This design was run with modified .lib files in place of the original ASAP7 PDK's. Gate delays, capacitances and power were changed (see the excerpt below), so these are not the results of the original ASAP7. The PDK's .lef, .gds and wire RC files are unchanged.

===== config.mk =====
export PLATFORM = asap7
export DESIGN_NAME = lcd_timing_gen
export DESIGN_NICKNAME = d
export VERILOG_FILES = /design/src/rtl/lcd_timing_pkg.sv /design/src/rtl/lcd_pclk_gen.sv /design/src/rtl/lcd_timing_gen.sv
export SDC_FILE = /design/constraint.sdc
export NUM_CORES = 1
export LEC_CHECK = 0
export ABC_CLOCK_PERIOD_IN_PS = 550
export BUFFER_PORTS_ARGS = -buffer_cell BUFx2_ASAP7_75t_R
export CAP_MARGIN = 20
export CORE_MARGIN = 3
export CORE_UTILIZATION = 59
export CORNER = TC
export CTS_CLUSTER_DIAMETER = 15
export CTS_CLUSTER_SIZE = 16
export DETAILED_ROUTE_END_ITERATION = 7
export PLACE_DENSITY = 0.8
export SLEW_MARGIN = 20
export SYNTH_ARGS = -nofsm -noshare
export SYNTH_HDL_FRONTEND = slang
export SYNTH_SLANG_ARGS = --single-unit
export TC_NLDM_LIB_FILES = /design/modified/asap7sc7p5t_AO_RVT_TT_nldm_211120.lib /design/modified/asap7sc7p5t_INVBUF_RVT_TT_nldm_220122.lib /design/modified/asap7sc7p5t_OA_RVT_TT_nldm_211120.lib /design/modified/asap7sc7p5t_SIMPLE_RVT_TT_nldm_211120.lib /design/modified/asap7sc7p5t_SEQ_RVT_TT_nldm_220123.lib

===== constraint.sdc =====
# times in ps, capacitances in fF
create_clock -name i_clk -period 550 [get_ports i_clk]
set_clock_uncertainty 10 [all_clocks]
set_input_delay 55 -clock i_clk [delete_from_list [all_inputs] [get_ports i_clk]]
set_output_delay 55 -clock i_clk [all_outputs]
set_load 0.5 [all_outputs]

===== src/rtl/lcd_timing_pkg.sv =====
`default_nettype none
// ============================================================================
// Module   : lcd_timing_pkg
// Purpose  : AT043TN25 default raster constants, shared types and helpers.
// Revision : 1.0 - initial parametrised release
// ============================================================================
package lcd_timing_pkg;

    localparam int c_at043_h_active = 480;
    localparam int c_at043_h_fp     = 2;
    localparam int c_at043_h_sync   = 41;
    localparam int c_at043_h_bp     = 2;
    localparam int c_at043_v_active = 272;
    localparam int c_at043_v_fp     = 2;
    localparam int c_at043_v_sync   = 10;
    localparam int c_at043_v_bp     = 2;
    localparam int c_at043_clk_div  = 4;
    localparam int c_at043_col_w    = 9;
    localparam int c_at043_row_w    = 9;

    typedef enum logic {
        SYNC_DE_ONLY = 1'b0,
        SYNC_DE_HV   = 1'b1
    } sync_mode_e;

    typedef struct packed {
        logic de;
        logic hsync;
        logic vsync;
        logic line_start;
        logic frame_start;
    } lcd_ctrl_t;

    function automatic int calc_total(input int active, input int fp, input int sync, input int bp);
        return active + fp + sync + bp;
    endfunction

    // Counter width able to hold 0..count-1, never narrower than one bit.
    function automatic int cnt_width(input int count);
        return (count <= 2) ? 1 : $clog2(count);
    endfunction

endpackage
`default_nettype wire


===== src/rtl/lcd_pclk_gen.sv =====
`default_nettype none
// ============================================================================
// Module   : lcd_pclk_gen
// Purpose  : Divides i_clk into a 50% duty pixel clock plus a one-cycle enable.
// Revision : 1.0 - initial parametrised release
// ============================================================================
module lcd_pclk_gen
    import lcd_timing_pkg::*;
#(
    parameter int CLK_DIV = c_at043_clk_div
) (
    input  logic i_clk,
    input  logic i_rst,
    input  logic i_enable,
    output logic o_clk,
    output logic o_pix_en
);

    localparam int c_dw = cnt_width(CLK_DIV);
    localparam logic [c_dw-1:0] c_cnt_last = c_dw'(CLK_DIV - 1);
    localparam logic [c_dw-1:0] c_cnt_half = c_dw'(CLK_DIV / 2);

    generate
        if (CLK_DIV < 2 || (CLK_DIV % 2) != 0) begin : g_bad_clk_div
            $fatal(1, "lcd_pclk_gen: CLK_DIV must be even and at least 2");
        end
    endgenerate

    logic [c_dw-1:0] r_cnt;
    logic            r_clk;
    logic            r_pix_en;
    logic            w_cnt_last;

    assign w_cnt_last = (r_cnt == c_cnt_last);

    // o_pix_en lands in the last high cycle of o_clk, so consumers update on the falling edge.
    always_ff @(posedge i_clk or posedge i_rst) begin
        if (i_rst) begin
            r_cnt    <= '0;
            r_clk    <= 1'b0;
            r_pix_en <= 1'b0;
        end else if (!i_enable) begin
            r_cnt    <= '0;
            r_clk    <= 1'b0;
            r_pix_en <= 1'b0;
        end else begin
            r_cnt    <= w_cnt_last ? '0 : r_cnt + c_dw'(1);
            r_clk    <= (r_cnt >= c_cnt_half);
            r_pix_en <= w_cnt_last;
        end
    end

    assign o_clk    = r_clk;
    assign o_pix_en = r_pix_en;

endmodule
`default_nettype wire


===== src/rtl/lcd_timing_gen.sv =====
`default_nettype none
// ============================================================================
// Module   : lcd_timing_gen
// Purpose  : RGB parallel panel raster generator: pixel clock, DE, H/VSYNC,
//            active coordinates and line/frame strobes.
// Revision : 1.0 - initial parametrised release
// ============================================================================
module lcd_timing_gen
    import lcd_timing_pkg::*;
#(
    parameter int H_ACTIVE = c_at043_h_active,
    parameter int H_FP     = c_at043_h_fp,
    parameter int H_SYNC   = c_at043_h_sync,
    parameter int H_BP     = c_at043_h_bp,
    parameter int V_ACTIVE = c_at043_v_active,
    parameter int V_FP     = c_at043_v_fp,
    parameter int V_SYNC   = c_at043_v_sync,
    parameter int V_BP     = c_at043_v_bp,
    parameter int CLK_DIV  = c_at043_clk_div,
    parameter bit SYNC_POL = 1'b0,
    parameter int COL_W    = c_at043_col_w,
    parameter int ROW_W    = c_at043_row_w
) (
    input  logic             i_clk,
    input  logic             i_rst,
    input  logic             i_enable,
    input  logic             i_sync_mode,
    output logic             o_clk,
    output logic             o_pix_en,
    output logic             o_data_enable,
    output logic             o_hsync,
    output logic             o_vsync,
    output logic [COL_W-1:0] o_col,
    output logic [ROW_W-1:0] o_row,
    output logic             o_line_start,
    output logic             o_frame_start
);

    localparam int c_h_total = calc_total(H_ACTIVE, H_FP, H_SYNC, H_BP);
    localparam int c_v_total = calc_total(V_ACTIVE, V_FP, V_SYNC, V_BP);
    localparam int c_hw      = cnt_width(c_h_total);
    localparam int c_vw      = cnt_width(c_v_total);

    localparam logic [c_hw-1:0] c_h_last     = c_hw'(c_h_total - 1);
    localparam logic [c_hw-1:0] c_h_act_end  = c_hw'(H_ACTIVE);
    localparam logic [c_hw-1:0] c_hs_first   = c_hw'(H_ACTIVE + H_FP);
    localparam logic [c_hw-1:0] c_hs_last    = c_hw'(H_ACTIVE + H_FP + H_SYNC - 1);
    localparam logic [c_vw-1:0] c_v_last     = c_vw'(c_v_total - 1);
    localparam logic [c_vw-1:0] c_v_act_end  = c_vw'(V_ACTIVE);
    localparam logic [c_vw-1:0] c_vs_first   = c_vw'(V_ACTIVE + V_FP);
    localparam logic [c_vw-1:0] c_vs_last    = c_vw'(V_ACTIVE + V_FP + V_SYNC - 1);

    localparam lcd_ctrl_t c_ctrl_idle = '{
        de:          1'b0,
        hsync:       ~SYNC_POL,
        vsync:       ~SYNC_POL,
        line_start:  1'b0,
        frame_start: 1'b0
    };

    generate
        if (H_ACTIVE > (1 << COL_W)) begin : g_bad_col_w
            $fatal(1, "lcd_timing_gen: COL_W cannot hold H_ACTIVE-1");
        end
        if (V_ACTIVE > (1 << ROW_W)) begin : g_bad_row_w
            $fatal(1, "lcd_timing_gen: ROW_W cannot hold V_ACTIVE-1");
        end
        if (H_SYNC < 1 || V_SYNC < 1 || H_ACTIVE < 1 || V_ACTIVE < 1) begin : g_bad_geometry
            $fatal(1, "lcd_timing_gen: active and sync widths must be at least 1");
        end
    endgenerate

    logic             w_pix_en;
    logic             w_pclk;

    logic [c_hw-1:0]  r_h;
    logic [c_vw-1:0]  r_v;
    sync_mode_e       r_mode;
    lcd_ctrl_t        r_ctrl;
    logic [COL_W-1:0] r_col;
    logic [ROW_W-1:0] r_row;

    logic             w_h_last;
    logic             w_v_last;
    logic             w_origin;
    sync_mode_e       w_mode;
    logic             w_de;
    logic             w_hs_act;
    logic             w_vs_act;
    lcd_ctrl_t        w_ctrl_nxt;

    lcd_pclk_gen #(
        .CLK_DIV (CLK_DIV)
    ) u_pclk_gen (
        .i_clk    (i_clk),
        .i_rst    (i_rst),
        .i_enable (i_enable),
        .o_clk    (w_pclk),
        .o_pix_en (w_pix_en)
    );

    assign w_h_last = (r_h == c_h_last);
    assign w_v_last = (r_v == c_v_last);
    assign w_origin = (r_h == '0) && (r_v == '0);
    // The first pixel of a frame already follows the freshly sampled mode.
    assign w_mode   = w_origin ? sync_mode_e'(i_sync_mode) : r_mode;
    assign w_de     = (r_h < c_h_act_end) && (r_v < c_v_act_end);
    assign w_hs_act = (w_mode == SYNC_DE_HV) && (r_h >= c_hs_first) && (r_h <= c_hs_last);
    assign w_vs_act = (w_mode == SYNC_DE_HV) && (r_v >= c_vs_first) && (r_v <= c_vs_last);

    always_comb begin
        w_ctrl_nxt             = c_ctrl_idle;
        w_ctrl_nxt.de          = w_de;
        w_ctrl_nxt.line_start  = (r_h == '0);
        w_ctrl_nxt.frame_start = w_origin;
        if (w_hs_act) begin
            w_ctrl_nxt.hsync = SYNC_POL;
        end
        if (w_vs_act) begin
            w_ctrl_nxt.vsync = SYNC_POL;
        end
    end

    always_ff @(posedge i_clk or posedge i_rst) begin
        if (i_rst) begin
            r_h    <= '0;
            r_v    <= '0;
            r_mode <= SYNC_DE_ONLY;
        end else if (!i_enable) begin
            r_h <= '0;
            r_v <= '0;
        end else if (w_pix_en) begin
            if (w_origin) begin
                r_mode <= w_mode;
            end
            if (w_h_last) begin
                r_h <= '0;
                r_v <= w_v_last ? '0 : r_v + c_vw'(1);
            end else begin
                r_h <= r_h + c_hw'(1);
            end
        end
    end

    // Outputs describe the pixel the counters pointed at before this advance.
    always_ff @(posedge i_clk or posedge i_rst) begin
        if (i_rst) begin
            r_ctrl <= c_ctrl_idle;
            r_col  <= '0;
            r_row  <= '0;
        end else if (!i_enable) begin
            r_ctrl <= c_ctrl_idle;
            r_col  <= '0;
            r_row  <= '0;
        end else if (w_pix_en) begin
            r_ctrl <= w_ctrl_nxt;
            r_col  <= w_de ? COL_W'(r_h) : '0;
            r_row  <= w_de ? ROW_W'(r_v) : '0;
        end
    end

    assign o_clk         = w_pclk;
    assign o_pix_en      = w_pix_en;
    assign o_data_enable = r_ctrl.de;
    assign o_hsync       = r_ctrl.hsync;
    assign o_vsync       = r_ctrl.vsync;
    assign o_line_start  = r_ctrl.line_start;
    assign o_frame_start = r_ctrl.frame_start;
    assign o_col         = r_col;
    assign o_row         = r_row;

endmodule
`default_nettype wire


===== asap7_excerpts/config.mk =====
# Excerpt of asap7/config.mk
# The design's config.mk overrides what is set with ?=.
export DONT_USE_CELLS          = *x1p*_ASAP7* *xp*_ASAP7*
export DONT_USE_CELLS          += SDF* ICG*
export MIN_ROUTING_LAYER       ?= M2
export MIN_CLK_ROUTING_LAYER   ?= M4
export MAX_ROUTING_LAYER       ?= M7

===== asap7_excerpts/tech.lef =====
# Excerpt of asap7/lef/asap7_tech_1x_201209.lef
LAYER M2
  TYPE ROUTING ;
  DIRECTION HORIZONTAL ;
  WIDTH 0.018 ;
  PITCH 0.045 0.036 ;
END M2
LAYER M3
  TYPE ROUTING ;
  DIRECTION VERTICAL ;
  PITCH 0.036 ;
  WIDTH 0.018 ;
END M3
LAYER M4
  TYPE ROUTING ;
  DIRECTION HORIZONTAL ;
  PITCH 0.048 ;
  WIDTH 0.024 ;
END M4
LAYER M5
  TYPE ROUTING ;
  DIRECTION VERTICAL ;
  PITCH 0.048 ;
  WIDTH 0.024 ;
END M5
LAYER M6
  TYPE ROUTING ;
  DIRECTION HORIZONTAL ;
  PITCH 0.064 ;
  WIDTH 0.032 ;
END M6
LAYER M7
  TYPE ROUTING ;
  DIRECTION VERTICAL ;
  PITCH 0.064 ;
  WIDTH 0.032 ;
  TYPE ROUTING ;
  DIRECTION VERTICAL ;
END M7
# Excerpt of asap7/lef/asap7sc7p5t_28_R_1x_220121a.lef
SITE asap7sc7p5t
  CLASS CORE ;
  SIZE 0.054 BY 0.270 ;
END asap7sc7p5t

===== asap7_excerpts/setRC.tcl =====
# Excerpt of asap7/setRC.tcl
# Resistance in kohm and capacitance in fF, per um of wire. Final timing uses extracted values instead.
set_layer_rc -layer M2 -resistance 4.62311E-02 -capacitance 1.84542E-01
set_layer_rc -layer M3 -resistance 3.63251E-02 -capacitance 1.53955E-01
set_layer_rc -layer M4 -resistance 2.03083E-02 -capacitance 1.89434E-01
set_layer_rc -layer M5 -resistance 1.93005E-02 -capacitance 1.71593E-01
set_layer_rc -layer M6 -resistance 1.18619E-02 -capacitance 1.76146E-01
set_layer_rc -layer M7 -resistance 1.25311E-02 -capacitance 1.47030E-01
set_wire_rc -signal -resistance 3.23151E-02 -capacitance 1.73323E-01
set_wire_rc -clock -resistance 5.13971E-02 -capacitance 1.44549E-01

===== asap7_excerpts/modified/cells.lib =====
/* modified .lib: these are not the original PDK's values */
/* An excerpt, not the whole library; the values are the modified ones that the flow read. It holds,
   for a selection of cell families, the type with the most instances after synthesis of run 1. It
   also covers part of the worst setup path after layout of run 1. Delay tables are given for some
   arcs of that path, cut to the rows and columns near its slews and loads. Where several tables fit
   an arc's edges, the slowest sets its delay; tables that set no delay on this path are left out.
   Further tables are examples, with their first few index points only. Units and nominal
   conditions, the same in each file, are given once. Other cells, attributes and tables are
   omitted. */
/* /design/modified/asap7sc7p5t_AO_RVT_TT_nldm_211120.lib (modified) */
library (asap7sc7p5t_AO_RVT_TT_nldm_211120) {
  delay_model : table_lookup;
  capacitive_load_unit (1,ff);
  leakage_power_unit : "1pW";
  time_unit : "1ps";
  voltage_unit : "1V";
  input_threshold_pct_fall : 50;
  input_threshold_pct_rise : 50;
  nom_voltage : 0.7;
  output_threshold_pct_fall : 50;
  output_threshold_pct_rise : 50;
  slew_lower_threshold_pct_fall : 10;
  slew_lower_threshold_pct_rise : 10;
  slew_upper_threshold_pct_fall : 90;
  slew_upper_threshold_pct_rise : 90;
  lu_table_template (delay_template_7x7_x1) {
    variable_1 : input_net_transition;
    variable_2 : total_output_net_capacitance;
  }
  cell (AO21x1_ASAP7_75t_R) {
    area : 0.08748;
    leakage_power () {
      value : 78.8665;
    }
    pin (Y) {
      direction : output;
      function : "(A1 * A2) + (B)";
      timing () {
        related_pin : "A1";
        timing_sense : positive_unate;
        timing_type : combinational;
        cell_rise (delay_template_7x7_x1) {
          index_1 ("5, 10");
          index_2 ("0.72, 1.44, 2.88");
          values ( \
            "19.8576, 23.7552, 30.8374", \
            "21.1771, 25.0728, 32.1485" \
          );
        }
      }
    }
    pin (A1) {
      direction : input;
      capacitance : 0.622748;
      rise_capacitance : 0.622748;
      fall_capacitance : 0.613176;
    }
    pin (A2) {
      direction : input;
      capacitance : 0.638422;
      rise_capacitance : 0.638422;
      fall_capacitance : 0.637963;
    }
    pin (B) {
      direction : input;
      capacitance : 0.639225;
      rise_capacitance : 0.632251;
      fall_capacitance : 0.639225;
    }
  }
}
/* /design/modified/asap7sc7p5t_INVBUF_RVT_TT_nldm_220122.lib (modified) */
library (asap7sc7p5t_INVBUF_RVT_TT_nldm_211120) {
  lu_table_template (delay_template_7x7_x1) {
    variable_1 : input_net_transition;
    variable_2 : total_output_net_capacitance;
  }
  power_lut_template (power_template_7x7_x1) {
    variable_1 : input_transition_time;
    variable_2 : total_output_net_capacitance;
  }
  cell (BUFx2_ASAP7_75t_R) {
    area : 0.0729;
    leakage_power () {
      value : 81.8556;
    }
    pin (Y) {
      direction : output;
      function : "A";
      timing () {
        related_pin : "A";
        timing_sense : positive_unate;
        timing_type : combinational;
        cell_rise (delay_template_7x7_x1) {
          index_1 ("5, 10, 20");
          index_2 ("1.44, 2.88, 5.76");
          values ( \
            "13.3685, 15.9859, 20.7024", \
            "14.7718, 17.3342, 22.1371", \
            "17.322, 19.9017, 24.5974" \
          );
        }
      }
    }
    pin (A) {
      direction : input;
      capacitance : 0.635792;
      rise_capacitance : 0.635792;
      fall_capacitance : 0.635734;
    }
  }
  cell (INVx1_ASAP7_75t_R) {
    area : 0.04374;
    leakage_power () {
      value : 36.8343;
    }
    pin (Y) {
      direction : output;
      function : "!A";
      timing () {
        related_pin : "A";
        timing_sense : negative_unate;
        timing_type : combinational;
        cell_rise (delay_template_7x7_x1) {
          index_1 ("5, 10");
          index_2 ("0.72, 1.44");
          values ( \
            "9.18651, 13.0889", \
            "11.5701, 15.4491" \
          );
        }
      }
      internal_power () {
        related_pin : "A";
        rise_power (power_template_7x7_x1) {
          index_1 ("5, 10");
          index_2 ("0.72, 1.44");
          values ( \
            "0.096045, 0.098558", \
            "0.0918272, 0.094198" \
          );
        }
      }
    }
    pin (A) {
      direction : input;
      capacitance : 0.607529;
      rise_capacitance : 0.607529;
      fall_capacitance : 0.607254;
    }
  }
}
/* /design/modified/asap7sc7p5t_OA_RVT_TT_nldm_211120.lib (modified) */
library (asap7sc7p5t_OA_RVT_TT_nldm_211120) {
  lu_table_template (delay_template_7x7_x1) {
    variable_1 : input_net_transition;
    variable_2 : total_output_net_capacitance;
  }
  power_lut_template (power_template_7x7_x1) {
    variable_1 : input_transition_time;
    variable_2 : total_output_net_capacitance;
  }
  cell (OA211x2_ASAP7_75t_R) {
    area : 0.11664;
    pin (Y) {
      direction : output;
      function : "(A1 * B * C) + (A2 * B * C)";
      timing () {
        related_pin : "C";
        timing_sense : positive_unate;
        timing_type : combinational;
        when : "(A1 * A2 * B)";
        cell_fall (delay_template_7x7_x1) {
          index_1 ("10, 20, 40");
          index_2 ("1.44, 2.88");
          values ( \
            "47.5369, 52.5535", \
            "51.7879, 56.7991", \
            "61.222, 66.2258" \
          );
        }
      }
    }
    pin (A1) {
      direction : input;
      capacitance : 0.497854;
      rise_capacitance : 0.492785;
      fall_capacitance : 0.497854;
    }
    pin (A2) {
      direction : input;
      capacitance : 0.527246;
      rise_capacitance : 0.526984;
      fall_capacitance : 0.527246;
    }
    pin (B) {
      direction : input;
      capacitance : 0.401688;
      rise_capacitance : 0.401688;
      fall_capacitance : 0.3953;
    }
    pin (C) {
      direction : input;
      capacitance : 0.412543;
      rise_capacitance : 0.412543;
      fall_capacitance : 0.403773;
    }
  }
  cell (OAI22x1_ASAP7_75t_R) {
    area : 0.1458;
    leakage_power () {
      value : 177.703;
    }
    pin (Y) {
      direction : output;
      function : "(!A1 * !A2) + (!B1 * !B2)";
      internal_power () {
        related_pin : "B2";
        when : "(!A1 * A2 * !B1)";
        rise_power (power_template_7x7_x1) {
          index_1 ("5, 10, 20");
          index_2 ("0.72, 1.44");
          values ( \
            "0.329277, 0.329996", \
            "0.324064, 0.32419", \
            "0.319673, 0.321409" \
          );
        }
      }
    }
    pin (A1) {
      direction : input;
      capacitance : 1.09168;
      rise_capacitance : 1.0753;
      fall_capacitance : 1.09168;
    }
    pin (A2) {
      direction : input;
      capacitance : 1.23236;
      rise_capacitance : 1.23236;
      fall_capacitance : 1.23042;
    }
    pin (B1) {
      direction : input;
      capacitance : 0.998323;
      rise_capacitance : 0.99661;
      fall_capacitance : 0.998323;
    }
    pin (B2) {
      direction : input;
      capacitance : 1.14423;
      rise_capacitance : 1.14423;
      fall_capacitance : 1.12843;
    }
  }
}
/* /design/modified/asap7sc7p5t_SIMPLE_RVT_TT_nldm_211120.lib (modified) */
library (asap7sc7p5t_SIMPLE_RVT_TT_nldm_211120) {
  lu_table_template (delay_template_7x7_x1) {
    variable_1 : input_net_transition;
    variable_2 : total_output_net_capacitance;
  }
  cell (AND3x1_ASAP7_75t_R) {
    area : 0.08748;
    leakage_power () {
      value : 112.851;
    }
    pin (Y) {
      direction : output;
      function : "(A * B * C)";
    }
    pin (A) {
      direction : input;
      capacitance : 0.766682;
      rise_capacitance : 0.765833;
      fall_capacitance : 0.766682;
    }
    pin (B) {
      direction : input;
      capacitance : 0.71892;
      rise_capacitance : 0.71892;
      fall_capacitance : 0.703431;
    }
    pin (C) {
      direction : input;
      capacitance : 0.717977;
      rise_capacitance : 0.717977;
      fall_capacitance : 0.70106;
    }
  }
  cell (AND5x2_ASAP7_75t_R) {
    area : 0.2916;
    pin (Y) {
      direction : output;
      function : "(A * B * C * D * E)";
      timing () {
        related_pin : "A";
        timing_sense : positive_unate;
        timing_type : combinational;
        cell_rise (delay_template_7x7_x1) {
          index_1 ("80, 160, 320");
          index_2 ("5.76, 11.52");
          values ( \
            "56.8208, 70.3166", \
            "66.6838, 79.8354", \
            "79.7976, 93.1937" \
          );
        }
      }
      timing () {
        related_pin : "D";
        timing_sense : positive_unate;
        timing_type : combinational;
        cell_rise (delay_template_7x7_x1) {
          index_1 ("20, 40");
          index_2 ("5.76, 11.52");
          values ( \
            "52.8136, 65.9323", \
            "56.3704, 69.4962" \
          );
        }
      }
    }
    pin (A) {
      direction : input;
      capacitance : 1.29664;
      rise_capacitance : 1.28903;
      fall_capacitance : 1.29664;
    }
    pin (B) {
      direction : input;
      capacitance : 1.23366;
      rise_capacitance : 1.23366;
      fall_capacitance : 1.18928;
    }
    pin (C) {
      direction : input;
      capacitance : 1.27116;
      rise_capacitance : 1.27116;
      fall_capacitance : 1.22593;
    }
    pin (D) {
      direction : input;
      capacitance : 1.2319;
      rise_capacitance : 1.2319;
      fall_capacitance : 1.17868;
    }
    pin (E) {
      direction : input;
      capacitance : 1.21541;
      rise_capacitance : 1.21541;
      fall_capacitance : 1.16428;
    }
  }
  cell (NAND2x1_ASAP7_75t_R) {
    area : 0.08748;
    leakage_power () {
      value : 91.2355;
    }
    pin (Y) {
      direction : output;
      function : "(!A) + (!B)";
      timing () {
        related_pin : "A";
        timing_sense : negative_unate;
        timing_type : combinational;
        cell_rise (delay_template_7x7_x1) {
          index_1 ("5, 10, 20");
          index_2 ("0.72, 1.44");
          values ( \
            "12.8676, 16.5432", \
            "14.9947, 18.791", \
            "19.5309, 23.2556" \
          );
        }
      }
    }
    pin (A) {
      direction : input;
      capacitance : 1.14861;
      rise_capacitance : 1.14861;
      fall_capacitance : 1.10661;
    }
    pin (B) {
      direction : input;
      capacitance : 1.14878;
      rise_capacitance : 1.14706;
      fall_capacitance : 1.14878;
    }
  }
  cell (NOR2x1_ASAP7_75t_R) {
    area : 0.08748;
    leakage_power () {
      value : 81.2422;
    }
    pin (Y) {
      direction : output;
      function : "(!A * !B)";
      timing () {
        related_pin : "B";
        timing_sense : negative_unate;
        timing_type : combinational;
        cell_fall (delay_template_7x7_x1) {
          index_1 ("20, 40, 80");
          index_2 ("5.76, 11.52, 23.04");
          values ( \
            "39.8466, 65.3057, 115.928", \
            "49.4956, 74.893, 125.815", \
            "66.2355, 94.8147, 145.58" \
          );
        }
      }
    }
    pin (A) {
      direction : input;
      capacitance : 1.49203;
      rise_capacitance : 1.43598;
      fall_capacitance : 1.49203;
    }
    pin (B) {
      direction : input;
      capacitance : 1.5156;
      rise_capacitance : 1.5156;
      fall_capacitance : 1.51192;
    }
  }
  cell (OR2x2_ASAP7_75t_R) {
    area : 0.08748;
    pin (Y) {
      direction : output;
      function : "(A) + (B)";
      timing () {
        related_pin : "A";
        timing_sense : positive_unate;
        timing_type : combinational;
        cell_fall (delay_template_7x7_x1) {
          index_1 ("80, 160");
          index_2 ("1.44, 2.88, 5.76");
          values ( \
            "48.7968, 53.4067, 60.8635", \
            "60.5411, 65.5001, 73.4021" \
          );
        }
      }
    }
    pin (A) {
      direction : input;
      capacitance : 0.562456;
      rise_capacitance : 0.549958;
      fall_capacitance : 0.562456;
    }
    pin (B) {
      direction : input;
      capacitance : 0.578048;
      rise_capacitance : 0.578048;
      fall_capacitance : 0.57671;
    }
  }
  cell (OR3x1_ASAP7_75t_R) {
    area : 0.08748;
    leakage_power () {
      value : 90.8836;
    }
    pin (Y) {
      direction : output;
      function : "(A) + (B) + (C)";
    }
    pin (A) {
      direction : input;
      capacitance : 0.656575;
      rise_capacitance : 0.656575;
      fall_capacitance : 0.654247;
    }
    pin (B) {
      direction : input;
      capacitance : 0.613899;
      rise_capacitance : 0.601335;
      fall_capacitance : 0.613899;
    }
    pin (C) {
      direction : input;
      capacitance : 0.614216;
      rise_capacitance : 0.60048;
      fall_capacitance : 0.614216;
    }
  }
  cell (TIEHIx1_ASAP7_75t_R) {
    area : 0.04374;
    leakage_power () {
      value : 0.587478;
    }
    pin (H) {
      direction : output;
      function : "1";
    }
  }
  cell (XOR2x2_ASAP7_75t_R) {
    area : 0.16038;
    leakage_power () {
      value : 138.791;
    }
    pin (Y) {
      direction : output;
      function : "(A * !B) + (!A * B)";
      timing () {
        related_pin : "A";
        timing_sense : positive_unate;
        timing_type : combinational;
        when : "!B";
        cell_rise (delay_template_7x7_x1) {
          index_1 ("5, 10, 20");
          index_2 ("1.44, 2.88");
          values ( \
            "20.8296, 24.3622", \
            "21.9204, 25.4506", \
            "23.9429, 27.4567" \
          );
        }
      }
    }
    pin (A) {
      direction : input;
      capacitance : 1.12342;
      rise_capacitance : 1.02376;
      fall_capacitance : 1.12342;
    }
    pin (B) {
      direction : input;
      capacitance : 1.18588;
      rise_capacitance : 1.18588;
      fall_capacitance : 1.17649;
    }
  }
}
/* /design/modified/asap7sc7p5t_SEQ_RVT_TT_nldm_220123.lib (modified) */
library (asap7sc7p5t_SEQ_RVT_TT_nldm_220123) {
  lu_table_template (delay_template_7x7) {
    variable_1 : input_net_transition;
    variable_2 : total_output_net_capacitance;
  }
  power_lut_template (passive_power_template_7x1) {
    variable_1 : input_transition_time;
  }
  cell (DFFASRHQNx1_ASAP7_75t_R) {
    area : 0.37908;
    leakage_power () {
      value : 245.272;
    }
    pin (QN) {
      direction : output;
      function : "IQN";
      timing () {
        related_pin : "CLK";
        timing_sense : non_unate;
        timing_type : rising_edge;
        cell_rise (delay_template_7x7) {
          index_1 ("40, 80");
          index_2 ("5.76, 11.52, 23.04");
          values ( \
            "95.1616, 120.893, 169.657", \
            "103.538, 129.288, 178.021" \
          );
        }
      }
    }
    pin (CLK) {
      direction : input;
      capacitance : 0.680462;
      rise_capacitance : 0.680462;
      fall_capacitance : 0.677811;
      internal_power () {
        when : "(!D * !RESETN * !SETN * !QN)";
        rise_power (passive_power_template_7x1) {
          index_1 ("5, 10");
          values ( \
            "0.160208, 0.158465" \
          );
        }
      }
    }
    pin (D) {
      direction : input;
      capacitance : 0.825668;
      rise_capacitance : 0.825668;
      fall_capacitance : 0.82137;
    }
    pin (RESETN) {
      direction : input;
      capacitance : 1.08749;
      rise_capacitance : 1.08749;
      fall_capacitance : 1.08387;
    }
    pin (SETN) {
      direction : input;
      capacitance : 1.58679;
      rise_capacitance : 1.58354;
      fall_capacitance : 1.58679;
    }
    ff (IQN,IQNN) {
      clear : "!SETN";
      clocked_on : "CLK";
      next_state : "!D";
      preset : "!RESETN";
    }
  }
}

# results with the modified .lib
After elaboration in Yosys (flattened, before gate mapping)
Index checks and enable logic that the tools add are counted.
- output and inout bits: 25
- word-level logic and storage cells: 60
- register bits after elaboration: 47
- eq/ne operators: 5
- reductions and logical operators: 10
- mux-type cells: 22
- add/sub/neg operators: 3
- $lt $le $gt $ge: 7
- operators by type and width (operator ; number):
    $mux W9 ; 10
    $mux W10 ; 3
    $add A10 B1 Y10 const B ; 1
    $eq A10 B10 Y1 const B ; 1
    $ge A10 B9 Y1 const B ; 1
    $le A10 B10 Y1 const B ; 1
    $logic_not A10 Y1 ; 1
    $lt A10 B9 Y1 const B ; 1
    $mux W5 ; 2
    $add A9 B1 Y9 const B ; 1
    $eq A9 B9 Y1 const B ; 1
    $ge A9 B9 Y1 const B ; 1
    $le A9 B9 Y1 const B ; 1
    $logic_not A9 Y1 ; 1
    $lt A9 B9 Y1 const B ; 1
    $logic_and A1 B1 Y1 ; 6
    $mux W1 ; 5
    $mux W2 ; 2
    $ne A2 B1 Y1 const B ; 2
    $reduce_and A3 Y1 ; 1
    $add A2 B1 Y2 const B ; 1
    $eq A2 B2 Y1 const B ; 1
    $ge A2 B2 Y1 const B ; 1
    $reduce_and A2 Y1 ; 1

Depth between registers and ports, before layout
Gate-level depths: netlist of run 1.
- depth after elaboration: 8
- depth in mapped cells: 7
- depth with buffers taken out: 5

By module
A second synthesis of run 1 with hierarchy kept.
- cell total of the unflattened synthesis: 236
- area, all modules: 35.575 um2
- by module, submodules not included (module ; cells each ; times used ; sequential area each (um2) ; area each (um2)):
    lcd_timing_gen ; 221 ; 1 ; 16.300 ; 33.170
    lcd_pclk_gen ; 15 ; 1 ; 1.516 ; 2.406

Least setup slack after synthesis of run 1
OpenSTA, ideal clock, no wires.
- path type: reg2reg
- start: reg r_h[1]
- end: reg r_h[8]
- cell stages (with the launch flop): 8
- clock period less this slack: 342.2 ps
- setup slack: 207.8 ps
- path buffers: 2
- library setup time: 25.4 ps
- data required time: 514.6 ps
- arrival: 306.8 ps
- path through: DFFASRHQNx1 -> BUFx6f -> OR2x6 -> OR5x1 -> BUFx3 -> OR4x1 -> NAND2x1 -> OA211x2
- word-level cells in the longest chain between the ends: 4
- elaborated cells on any way between the ends: 5
- ends and longest elaborated chain (what ; RTL line ; RTL):
    start, declared ; lcd_timing_gen.sv:76 ; logic [c_hw-1:0] r_h;
    start signal, assigned ; lcd_timing_gen.sv:140 ; r_h <= r_h + c_hw'(1);
    $add A10 B1 Y10 or $eq A10 B10 Y1 (tied branches) ; lcd_timing_gen.sv:140, lcd_timing_gen.sv:102 ;
    $mux W10 (*) ; lcd_timing_gen.sv:136 ; if (w_h_last) begin
    $mux W10 (*) ; lcd_timing_gen.sv:132 ; end else if (w_pix_en) begin
    $mux W10 (*) ; lcd_timing_gen.sv:129 ; end else if (!i_enable) begin
Mark *: on every way between the ends. The rest lies on a longest branch, timed or not. The select of a mux whose other input is x is not followed.
A chain may end at the register's enable or synchronous reset.

Worst setup path in the final report of run 1
- start: reg r_h[5]
- end: reg r_v[2]
- word-level cells in the longest chain between the ends: 3
- ends and longest elaborated chain (what ; RTL line ; RTL):
    $eq A10 B10 Y1 ; lcd_timing_gen.sv:102 ; assign w_h_last = (r_h == c_h_last);
    $ne A2 B1 Y1 (no source line) ; n/a ;
    $reduce_and A2 Y1 (no source line) ; n/a ;
    end signal, assigned ; lcd_timing_gen.sv:138 ; r_v <= w_v_last ? '0 : r_v + c_vw'(1);
    end, declared ; lcd_timing_gen.sv:77 ; logic [c_vw-1:0] r_v;
Every way passes these cells.

Use of the excerpt's cells after synthesis of run 1
- instances and area (cell ; number ; total area (um2)):
    DFFASRHQNx1 ; 47 ; 17.817
    INVx1 ; 38 ; 1.662
    OAI22x1 ; 16 ; 2.333
    AND3x1 ; 16 ; 1.400
    AO21x1 ; 11 ; 0.962
    BUFx2 ; 11 ; 0.802
    NAND2x1 ; 9 ; 0.787
    OR3x1 ; 9 ; 0.787
    NOR2x1 ; 5 ; 0.437
    OA211x2 ; 4 ; 0.467
    OR2x2 ; 4 ; 0.350
    XOR2x2 ; 3 ; 0.481
    AND5x2 ; 2 ; 0.583
    TIEHIx1 ; 1 ; 0.044
    other types (16) ; 56 ; 5.978
    all cells ; 232 ; 34.890

Cell delays on the worst setup path of the routed design of run 1
Loads are pin plus wire capacitance. Wire resistance can move a delay away from a plain table lookup.
- path type: reg2reg
- launch clock arrival: 49.1 ps
- arc by arc (cell ; pins ; transitions ; input wire delay (ps) ; input slew (ps) ; load (fF) ; cell delay (ps)):
    DFFASRHQNx1 ; CLK->QN ; rise->rise ; 0.0 ; 44.4 ; 8.23 ; 106.9
    AND5x2 ; A->Y ; rise->rise ; 0.3 ; 91.8 ; 4.32 ; 54.8
    AND5x2 ; D->Y ; rise->rise ; 0.5 ; 30.2 ; 5.31 ; 53.4
    NOR2x1 ; B->Y ; rise->fall ; 0.3 ; 34.4 ; 11.48 ; 71.4
    OR2x2 ; A->Y ; fall->fall ; 1.1 ; 126.4 ; 2.22 ; 58.2
    OA211x2 ; C->Y ; fall->fall ; 0.1 ; 21.1 ; 1.00 ; 50.8
- arrival: 446.9 ps
- data required time: 584.5 ps
- setup slack: 137.6 ps

# results with the modified .lib
==> flow_metrics.env, run 1 <==
export IMPL_crit_required_ps=584
export IMPL_worst_slew_pin_slew_ps=237
export IMPL_cts_hold_buf=0
export IMPL_cp_num_cells=5
export IMPL_synth_flop_cell="DFFASRHQNx1"
export IMPL_synthDistinctLibCells=30
export IMPL_yosysSeqAreaShare_pct=51.1
export IMPL_grt_max_degree=48
export IMPL_die_w_um=13.7
export IMPL_drt_iter0_drc=63
export IMPL_synth_area_um2=34.9
export IMPL_rows=27
export IMPL_ctsResizeCount=0
export IMPL_hpwl_um=496
export IMPL_min_path_cells=2
export IMPL_gp_congestion=0.544
export IMPL_relSlewSlack_pct=26.1
export IMPL_p_int_w=0.0000589
export IMPL_p_leak_nw=24.8
export IMPL_seqPwrFrac_pct=31.6
export IMPL_wirelength_um=646
export IMPL_power_switching_share_pct=49.7
export IMPL_path_common_cell="AND5x2"
export IMPL_cp_max_fo=13
export IMPL_root_buffer="BUFx2"
export IMPL_core_area_um2=55.5
export IMPL_initial_core_util_pct=62.9
export IMPL_antenna_cells=0
export IMPL_ios=29
export IMPL_area_growth_synth_to_final_pct=15.5
export IMPL_critPathMaxStageDelay_ps=107
export IMPL_hold_class="primary input to register"
export IMPL_grt_first_pass_wirelength_um=1070
export IMPL_power_density_nw_per_um2=2910
export IMPL_num_vias=2272
export IMPL_worstPathCellList="AND5x2 > AND5x2 > NOR2x1 > OR2x2 > OA211x2"
export IMPL_startpoint="r_h[5]"
export IMPL_status="complete, no violations"
export IMPL_nets=303
export IMPL_rr_startpoint="r_h[5]"
export IMPL_p_clk_share_pct=53.6
export IMPL_cts_setup_buffers=0
export IMPL_switchingPower_w=0.0000582
export IMPL_maxSlewViolCount=0
export IMPL_reg2regPathDepth=5
export IMPL_synth_ff_latch_count=47
export IMPL_combinationalPowerShare_pct=14.8
export IMPL_cts_tree="done"
export IMPL_max_freq_mhz=2420
export IMPL_cts_buffer_depth=2
export IMPL_min_period_ps=412
export IMPL_arrival_ps=447
export IMPL_path_buf_inv=0
export IMPL_wl_per_cell_um=1.82
export IMPL_path_class="register to register"
export IMPL_dieHeight_um=13.7
export IMPL_hold_violations=0
export IMPL_ant_nets=0
export IMPL_dieArea_um2=187
export IMPL_grt_pass1_vias=2165
export IMPL_syn_inst=232
export IMPL_cts_sinks=47
export IMPL_rsz0062_at_grt="false"
export IMPL_synth_avg_cell_area_um2=0.150
export IMPL_dr_pass1_iters=3
export IMPL_cts_buffers=5
export IMPL_synthArstFlopShare_pct=100
export IMPL_min_from="i_sync_mode"
export IMPL_htreeDepth=2
export IMPL_yosys_warnings=1
export IMPL_drc=0
export IMPL_cp_end_kind="register"
export IMPL_period_share_pct=75.0
export IMPL_holdWs_ps=13.7
export IMPL_slowest_stage="DFFASRHQNx1"
export IMPL_setup_violations=0
export IMPL_setup_tns_ps=0
export IMPL_clk_pin_slew_worst_paths_ps=44
export IMPL_critical_path_top_delay_family="simple AND/OR/NAND/NOR gates"
export IMPL_cap_violations=0
export IMPL_layout_common_cells="DFFASRHQNx1, TIEHIx1, INVx1"
export IMPL_p_total_w=0.000117
export IMPL_port_buffers=28
export IMPL_drive_above_1_share_pct=23.7
export IMPL_startpoint_type="register"
export IMPL_grt_overflow=0
export IMPL_peakVddDrop_v=0.00133
export IMPL_grt_total_usage_pct=4.21
export IMPL_drt_vias_per_instance=6.42
export IMPL_clk_latency_ps=50
[area by class of cell]
cell class                 instances  area [um2]
tap                               54        1.57
fill                             288        15.2
tie                               47        2.06
multi-input combinational        129        14.0
inverter                          39        1.75
clock buffer                       7       0.831
timing repair buffer              30        2.22
sequential                        47        17.8
clock inverter                     1      0.0875
[power groups by stage]
stage / Clock (W) / Combinational [W] / Sequential (W)
after floorplan: 0 / 0.0000156 / 0.0000379
after global placement: 0 / 0.0000170 / 0.0000384
after detailed placement: 0 / 0.0000172 / 0.0000385
after CTS: 0.0000629 / 0.0000173 / 0.0000371
after global routing: 0.0000659 / 0.0000185 / 0.0000372
final: 0.0000628 / 0.0000173 / 0.0000370
[worst register-to-register path, stage by stage, from the launching register on]
cell,delay (ps)
DFFASRHQNx1,107
AND5x2,55
AND5x2,54
NOR2x1,72
OR2x2,59
OA211x2,51
[flip-flops by register name, summed over array words and instances, names as in the netlist]
| register | flops |
|---|---|
| r_h | 10 |
| r_v | 9 |
| u_pclk_gen.o_clk | 1 |
| o_frame_start | 1 |
| o_row | 9 |
| o_hsync | 1 |
| r_mode | 1 |
| u_pclk_gen.r_cnt | 2 |
| o_col | 9 |
| o_data_enable | 1 |
| o_vsync | 1 |
| o_line_start | 1 |
| u_pclk_gen.o_pix_en | 1 |
[routing by layer]
metal  up-vias  wire [um]  GRT usage (%)
M7           -          0              0
M6           0          0              0
M4          27         55           1.57
M3         130        348           8.91
M2        1246        220           8.71
M5           0         20           1.09
M1         869          -              -
[logic make-up after synthesis]
group | share of synthesized area [%]
DFF | 51.1
and+or+nand+nor | 21.1
buffers and inverters | 8.82
other | 0.125
AOI/OAI and AO/OA | 17.1
xor gates and xnor gates | 1.84
[path summary, 6_finish.rpt]
path	endpoint	slack [ps]
setup / recovery	r_v[2]	138
hold / removal	r_mode	14
setup reg to reg	r_v[2]	138
hold reg to reg	o_col[3]	52
max in group asynchronous	o_vsync	419
min in group asynchronous	r_h[6]	27
[synth_stat cells, drive strengths merged, types with 2 or more instances]
library cell,count,area (um2)
OR3,9,0.787
OAI22,16,2.33
AND4,9,0.919
NOR2,5,0.437
AO32,2,0.233
OR5,2,0.233
AO21,11,0.962
OA211,4,0.467
AND5,3,0.700
OA21,3,0.306
OAI21,12,1.40
OR2,5,0.525
XOR2,3,0.481
AND3,17,1.50
BUF,16,1.36
OR4,4,0.408
NAND2,9,0.787
INV,39,1.72
DFFASRHQN,47,17.8
AND2,12,1.05
[metrics by stage]
step	utilization, %	setup WS (ps)	cells	instance area (um2)
6_report	72.6	138	354	40.3
5_1_grt	72.6	128	354	40.3
4_1_cts	72.6	140	354	40.3
3_5_place_dp	70.9	145	346	39.4
3_3_place_gp	70.9	152	346	39.4
2_1_floorplan	-	124	278	36.9
Note: power is estimated with default switching activity, not from simulation.
==> inputs of run 2 (changes only) <==
Settings changed: ABC_CLOCK_PERIOD_IN_PS 550 to 370, CORE_UTILIZATION 59 to 53, PLACE_DENSITY 0.8 to 0.76.
Clock period 550 ps to 370 ps, I/O delays scaled along.
# results with the modified .lib
==> run 2 against run 1 <==
Global-route usage is 0.18 points higher. Register-to-register slack worse by 100 ps. Clock-buffer cell count is 1 higher. Sequential power is 48% higher. Critical path type unchanged. Critical endpoint is now r_h[7]. Largest cell class unchanged. Largest power group unchanged.
==> flow_metrics.env, run 2 (synthesized netlist as in run 1, its figures left out) <==
export IMPL_clk_latency_ps=49
export IMPL_max_freq_mhz=2970
export IMPL_drt_iter0_drc=114
export IMPL_num_vias=2424
export IMPL_arrival_ps=357
export IMPL_slowest_stage="DFFASRHQNx1"
export IMPL_p_leak_nw=27.0
export IMPL_path_class="register to register"
export IMPL_ant_nets=0
export IMPL_worst_slew_pin_slew_ps=130
export IMPL_seqPwrFrac_pct=33.0
export IMPL_dr_pass1_iters=4
export IMPL_die_w_um=14.1
export IMPL_status="complete, no violations"
export IMPL_drive_above_1_share_pct=28.9
export IMPL_crit_required_ps=390
export IMPL_maxSlewViolCount=0
export IMPL_largest_register="r_h"
export IMPL_root_buffer="BUFx2"
export IMPL_hpwl_um=543
export IMPL_reg2regPathDepth=6
export IMPL_wirelength_um=693
export IMPL_startpoint_type="register"
export IMPL_gp_congestion=0.547
export IMPL_grt_first_pass_wirelength_um=1130
export IMPL_nets=325
export IMPL_htreeDepth=2
export IMPL_hold_violations=0
export IMPL_critPathMaxStageDelay_ps=77
export IMPL_drt_vias_per_instance=6.38
export IMPL_drc=0
export IMPL_p_total_w=0.000165
export IMPL_setup_tns_ps=0
export IMPL_area_growth_synth_to_final_pct=20.8
export IMPL_grt_max_degree=27
export IMPL_switchingPower_w=0.0000826
export IMPL_cts_tree="done"
export IMPL_layout_common_cells="DFFASRHQNx1, TIEHIx1, INVx1"
export IMPL_dieHeight_um=14.1
export IMPL_min_period_ps=337
export IMPL_grt_pass1_vias=2263
export IMPL_relSlewSlack_pct=59.5
export IMPL_place_inst=370
export IMPL_setup_violations=0
export IMPL_cp_end_kind="register"
export IMPL_cap_violations=0
export IMPL_p_int_w=0.0000827
export IMPL_worstPathCellList="OR2x6 > OR5x1 > BUFx3 > OR3x1 > NAND2x1 > AND3x2"
export IMPL_combinationalPowerShare_pct=16.5
export IMPL_power_density_nw_per_um2=3920
export IMPL_cp_max_fo=7
export IMPL_power_switching_share_pct=49.9
export IMPL_hold_class="primary input to asynchronous set/reset pin"
export IMPL_stdcell_count=380
export IMPL_period_share_pct=91.0
export IMPL_dieArea_um2=199
export IMPL_grt_overflow=0
export IMPL_cts_buffer_depth=2
export IMPL_largest_reg_flops=10
export IMPL_peakVddDrop_v=0.00168
export IMPL_core_area_um2=63.0
export IMPL_cts_buffers=5
export IMPL_antenna_cells=0
export IMPL_ios=29
export IMPL_p_clk_share_pct=50.5
export IMPL_port_buffers=28
export IMPL_initial_core_util_pct=55.4
export IMPL_cts_setup_buffers=0
export IMPL_cts_sinks=47
export IMPL_grt_total_usage_pct=4.39
export IMPL_clk_pin_slew_worst_paths_ps=41
export IMPL_rows=29
export IMPL_holdWs_ps=5.44
export IMPL_rsz0062_at_grt="false"
export IMPL_wl_per_cell_um=1.82
[run 2: routing by layer]
layer | share of wire [%] | track usage, % | vias to the layer above | wire length (um)
M2 | 33 | 8.77 | 1354 | 230
M4 | 8.8 | 1.62 | 28 | 61
M7 | 0 | 0 | - | 0
M1 | - | - | 913 | -
M5 | 3.3 | 1.18 | 0 | 23
M3 | 55 | 9.58 | 129 | 378
M6 | 0 | 0 | 0 | 0
[run 2: timing repair]
item / CTS / global route
gates resized for setup: 0 / 0
endpoints found under the hold margin: 20 / 0
hold buffers: 2 / 0
[run 2: power groups by stage]
stage                     Combinational [W]  Sequential (W)  Clock [W]
after floorplan                   0.0000231       0.0000564          0
after global placement            0.0000266       0.0000566          0
after detailed placement          0.0000269       0.0000566          0
after CTS                         0.0000272       0.0000546  0.0000843
after global routing              0.0000290       0.0000546  0.0000885
final                             0.0000273       0.0000546  0.0000835
[run 2: worst paths after layout]
path | startpoint | end | slack, ps
setup / recovery | r_h[0] | r_h[7] | 33
hold / removal | i_rst | r_v[2] | 5
setup reg to reg | r_h[0] | r_h[7] | 33
hold reg to reg | o_row[3] | o_row[3] | 52
max in group asynchronous | i_rst | r_h[9] | 245
min in group i_clk | i_sync_mode | r_mode | 8
[run 2: cell type report]
cell class	instances	area [um2]
clock buffers	8	0.758
fillers	361	20.9
inverters	39	1.75
multi-input cells	129	14.0
flip-flops and latches	47	17.8
well taps	58	1.69
tie cells	47	2.06
repair buffers	52	4.11
[run 2: per-stage QoR]
step,utilization [%],cell area [um2],setup slack (ps)
4_1_cts,66.9,42.1,34.3
6_report,66.9,42.1,33.4
3_3_place_gp,65.4,41.2,47.0
3_5_place_dp,65.4,41.2,42.5
5_1_grt,66.9,42.1,24.9
2_1_floorplan,-,36.9,27.8
[run 2: critical path, delay by kind of cell (launching register included)]
family | cells | cell delay (ps)
buffers and inverters | 1 | 24
flip-flops | 1 | 77
AND/OR/NAND/NOR | 5 | 206
==> inputs of run 3 (changes only) <==
--- a/config.mk
+++ b/config.mk
@@ -6,14 +6,15 @@
 export NUM_CORES = 1
 export LEC_CHECK = 0
-export ABC_CLOCK_PERIOD_IN_PS = 370
+export ABC_CLOCK_PERIOD_IN_PS = 420
 export BUFFER_PORTS_ARGS = -buffer_cell BUFx2_ASAP7_75t_R
 export CAP_MARGIN = 20
 export CORE_MARGIN = 3
-export CORE_UTILIZATION = 53
+export CORE_UTILIZATION = 63
 export CORNER = TC
 export CTS_CLUSTER_DIAMETER = 15
 export CTS_CLUSTER_SIZE = 16
 export DETAILED_ROUTE_END_ITERATION = 7
-export PLACE_DENSITY = 0.76
+export PLACE_DENSITY = 0.84
+export SETUP_SLACK_MARGIN = 20.0
 export SLEW_MARGIN = 20
 export SYNTH_ARGS = -nofsm -noshare
==> constraint.sdc (replaced) <==
# times in ps, capacitances in fF
create_clock -name i_clk -period 420 [get_ports i_clk]
set_clock_uncertainty 10 [all_clocks]
set_input_delay 42 -clock i_clk [delete_from_list [all_inputs] [get_ports i_clk]]
set_output_delay 42 -clock i_clk [all_outputs]
set_load 5 [all_outputs]
# results with the modified .lib
==> run 3 against run 2 <==
Critical path depth stayed put. Clock-buffer cell count stayed put. Global-route usage is 0.13 points higher. Utilization is 13 points higher. Total power is 12% lower.
==> flow_metrics.env, run 3 (synthesized netlist as in run 1, its figures left out) <==
export IMPL_status="complete, no violations"
export IMPL_nets=318
export IMPL_holdWs_ps=10.3
export IMPL_cp_max_fo=9
export IMPL_post_route_util_pct=79.6
export IMPL_dieArea_um2=181
export IMPL_hold_violations=0
export IMPL_crit_required_ps=440
export IMPL_grt_first_pass_wirelength_um=1070
export IMPL_worst_slew_pin_slew_ps=130
export IMPL_largest_register="r_h"
export IMPL_gp_congestion=0.575
export IMPL_cts_buffers=5
export IMPL_stdcell_count=367
export IMPL_p_leak_nw=26.2
export IMPL_drt_iter0_drc=81
export IMPL_cts_buffer_depth=2
export IMPL_clk_pin_slew_worst_paths_ps=41
export IMPL_drive_above_1_share_pct=27.3
export IMPL_startpoint="r_h[8]"
export IMPL_grt_total_usage_pct=4.52
export IMPL_port_buffers=28
export IMPL_wl_per_cell_um=1.78
export IMPL_hpwl_um=517
export IMPL_hold_class="primary input to asynchronous set/reset pin"
export IMPL_arrival_ps=376
export IMPL_max_freq_mhz=2810
export IMPL_critPathMaxStageDelay_ps=93
export IMPL_ios=29
export IMPL_dieHeight_um=13.4
export IMPL_antenna_cells=0
export IMPL_clk_latency_ps=48
export IMPL_htreeDepth=2
export IMPL_startpoint_type="register"
export IMPL_grt_pass1_vias=2158
export IMPL_ctsResizeCount=0
export IMPL_grt_max_degree=26
export IMPL_rsz0062_at_grt="false"
export IMPL_ant_nets=0
export IMPL_drc=0
export IMPL_cts_setup_buffers=0
export IMPL_dr_pass1_iters=2
export IMPL_peakVddDrop_v=0.00134
export IMPL_initial_core_util_pct=67.2
export IMPL_layout_common_cells="DFFASRHQNx1, TIEHIx1, INVx1"
export IMPL_drt_vias_per_instance=6.50
export IMPL_cts_sinks=47
export IMPL_area_growth_synth_to_final_pct=18.5
export IMPL_cap_violations=0
export IMPL_relSlewSlack_pct=59.3
export IMPL_rows=26
export IMPL_num_vias=2385
export IMPL_setup_violations=0
export IMPL_maxSlewViolCount=0
export IMPL_worstPathCellList="AND5x2 > AND5x2 > NOR2x1 > BUFx3 > OAI21x1 > OA211x2"
export IMPL_path_common_cell="AND5x2"
export IMPL_die_w_um=13.4
export IMPL_root_buffer="BUFx2"
export IMPL_grt_overflow=0
export IMPL_cts_hold_buf=1
export IMPL_cts_tree="done"
export IMPL_period_share_pct=84.7
export IMPL_setup_tns_ps=0
export IMPL_wl_m2_um=207
export IMPL_power_density_nw_per_um2=3530
export IMPL_cp_end_kind="register"
export IMPL_path_class="register to register"
export IMPL_largest_reg_flops=10
export IMPL_wirelength_um=653
export IMPL_min_period_ps=356
export IMPL_wl_m4_um=66
export IMPL_rr_startpoint="r_h[8]"
export IMPL_dr_wl_m3_um=366
export IMPL_nFillCells=255
export IMPL_core_area_um2=51.9
export IMPL_slowest_stage="DFFASRHQNx1"
export IMPL_place_inst=357
==> run 3: cell count changes in the layout (fill, tap and decap cells not counted) <==
cell | before | now
BUFx3 | 22 | 15
==> run 3: per-stage QoR <==
step | setup WS [ps] | total power, W | instance area, um2
floorplan | 77.8 | 0.0000710 | 36.9
CTS | 67.2 | 0.000147 | 41.3
global placement | 76.6 | 0.0000741 | 40.4
global route | 57.5 | 0.000152 | 41.3
detailed placement | 72.6 | 0.0000743 | 40.4
finish | 64.2 | 0.000146 | 41.3
==> run 3: layout make-up <==
cell class,count,area [um2],area share [%]
tap,52,1.52,3.67
multi-input combinational,129,14.0,33.7
tie,47,2.06,4.97
timing repair buffer,45,3.50,8.46
clock buffer,8,0.758,1.83
inverter,39,1.75,4.23
sequential,47,17.8,43.1
==> run 3: power breakdown <==
part | internal [W] | switching (W)
sequential | 0.0000466 | 0.00000150
clock | 0.0000202 | 0.0000525
combinational | 0.00000598 | 0.0000189
==> run 3: worst max-delay path: cells and delay by family, from the launching register on <==
| kind | cells | cell delay (ps) |
|---|---|---|
| compound gates | 2 | 54 |
| flops | 1 | 93 |
| simple gates | 3 | 148 |
| buf+inv | 1 | 32 |
==> run 3: final timing paths <==
path                             to  slack [ps]  depth (start not counted)
max                          r_v[2]          64                          6
min                        o_row[6]          10                          3
max reg2reg                  r_v[2]          64                          6
min reg2reg                o_row[1]          52                          1
max in group asynchronous    r_h[5]         292                          4
min in group i_clk           r_mode          14                          3
==> run 3: layer usage <==
layer | global-route usage [%] | up-vias | share of wire [%]
M7 | 0 | - | 0
M6 | 0 | 0 | 0
M5 | 1.07 | 0 | 1.8
M4 | 1.58 | 27 | 10
M3 | 9.78 | 152 | 56
M2 | 9.30 | 1307 | 32
M1 | - | 899 | -
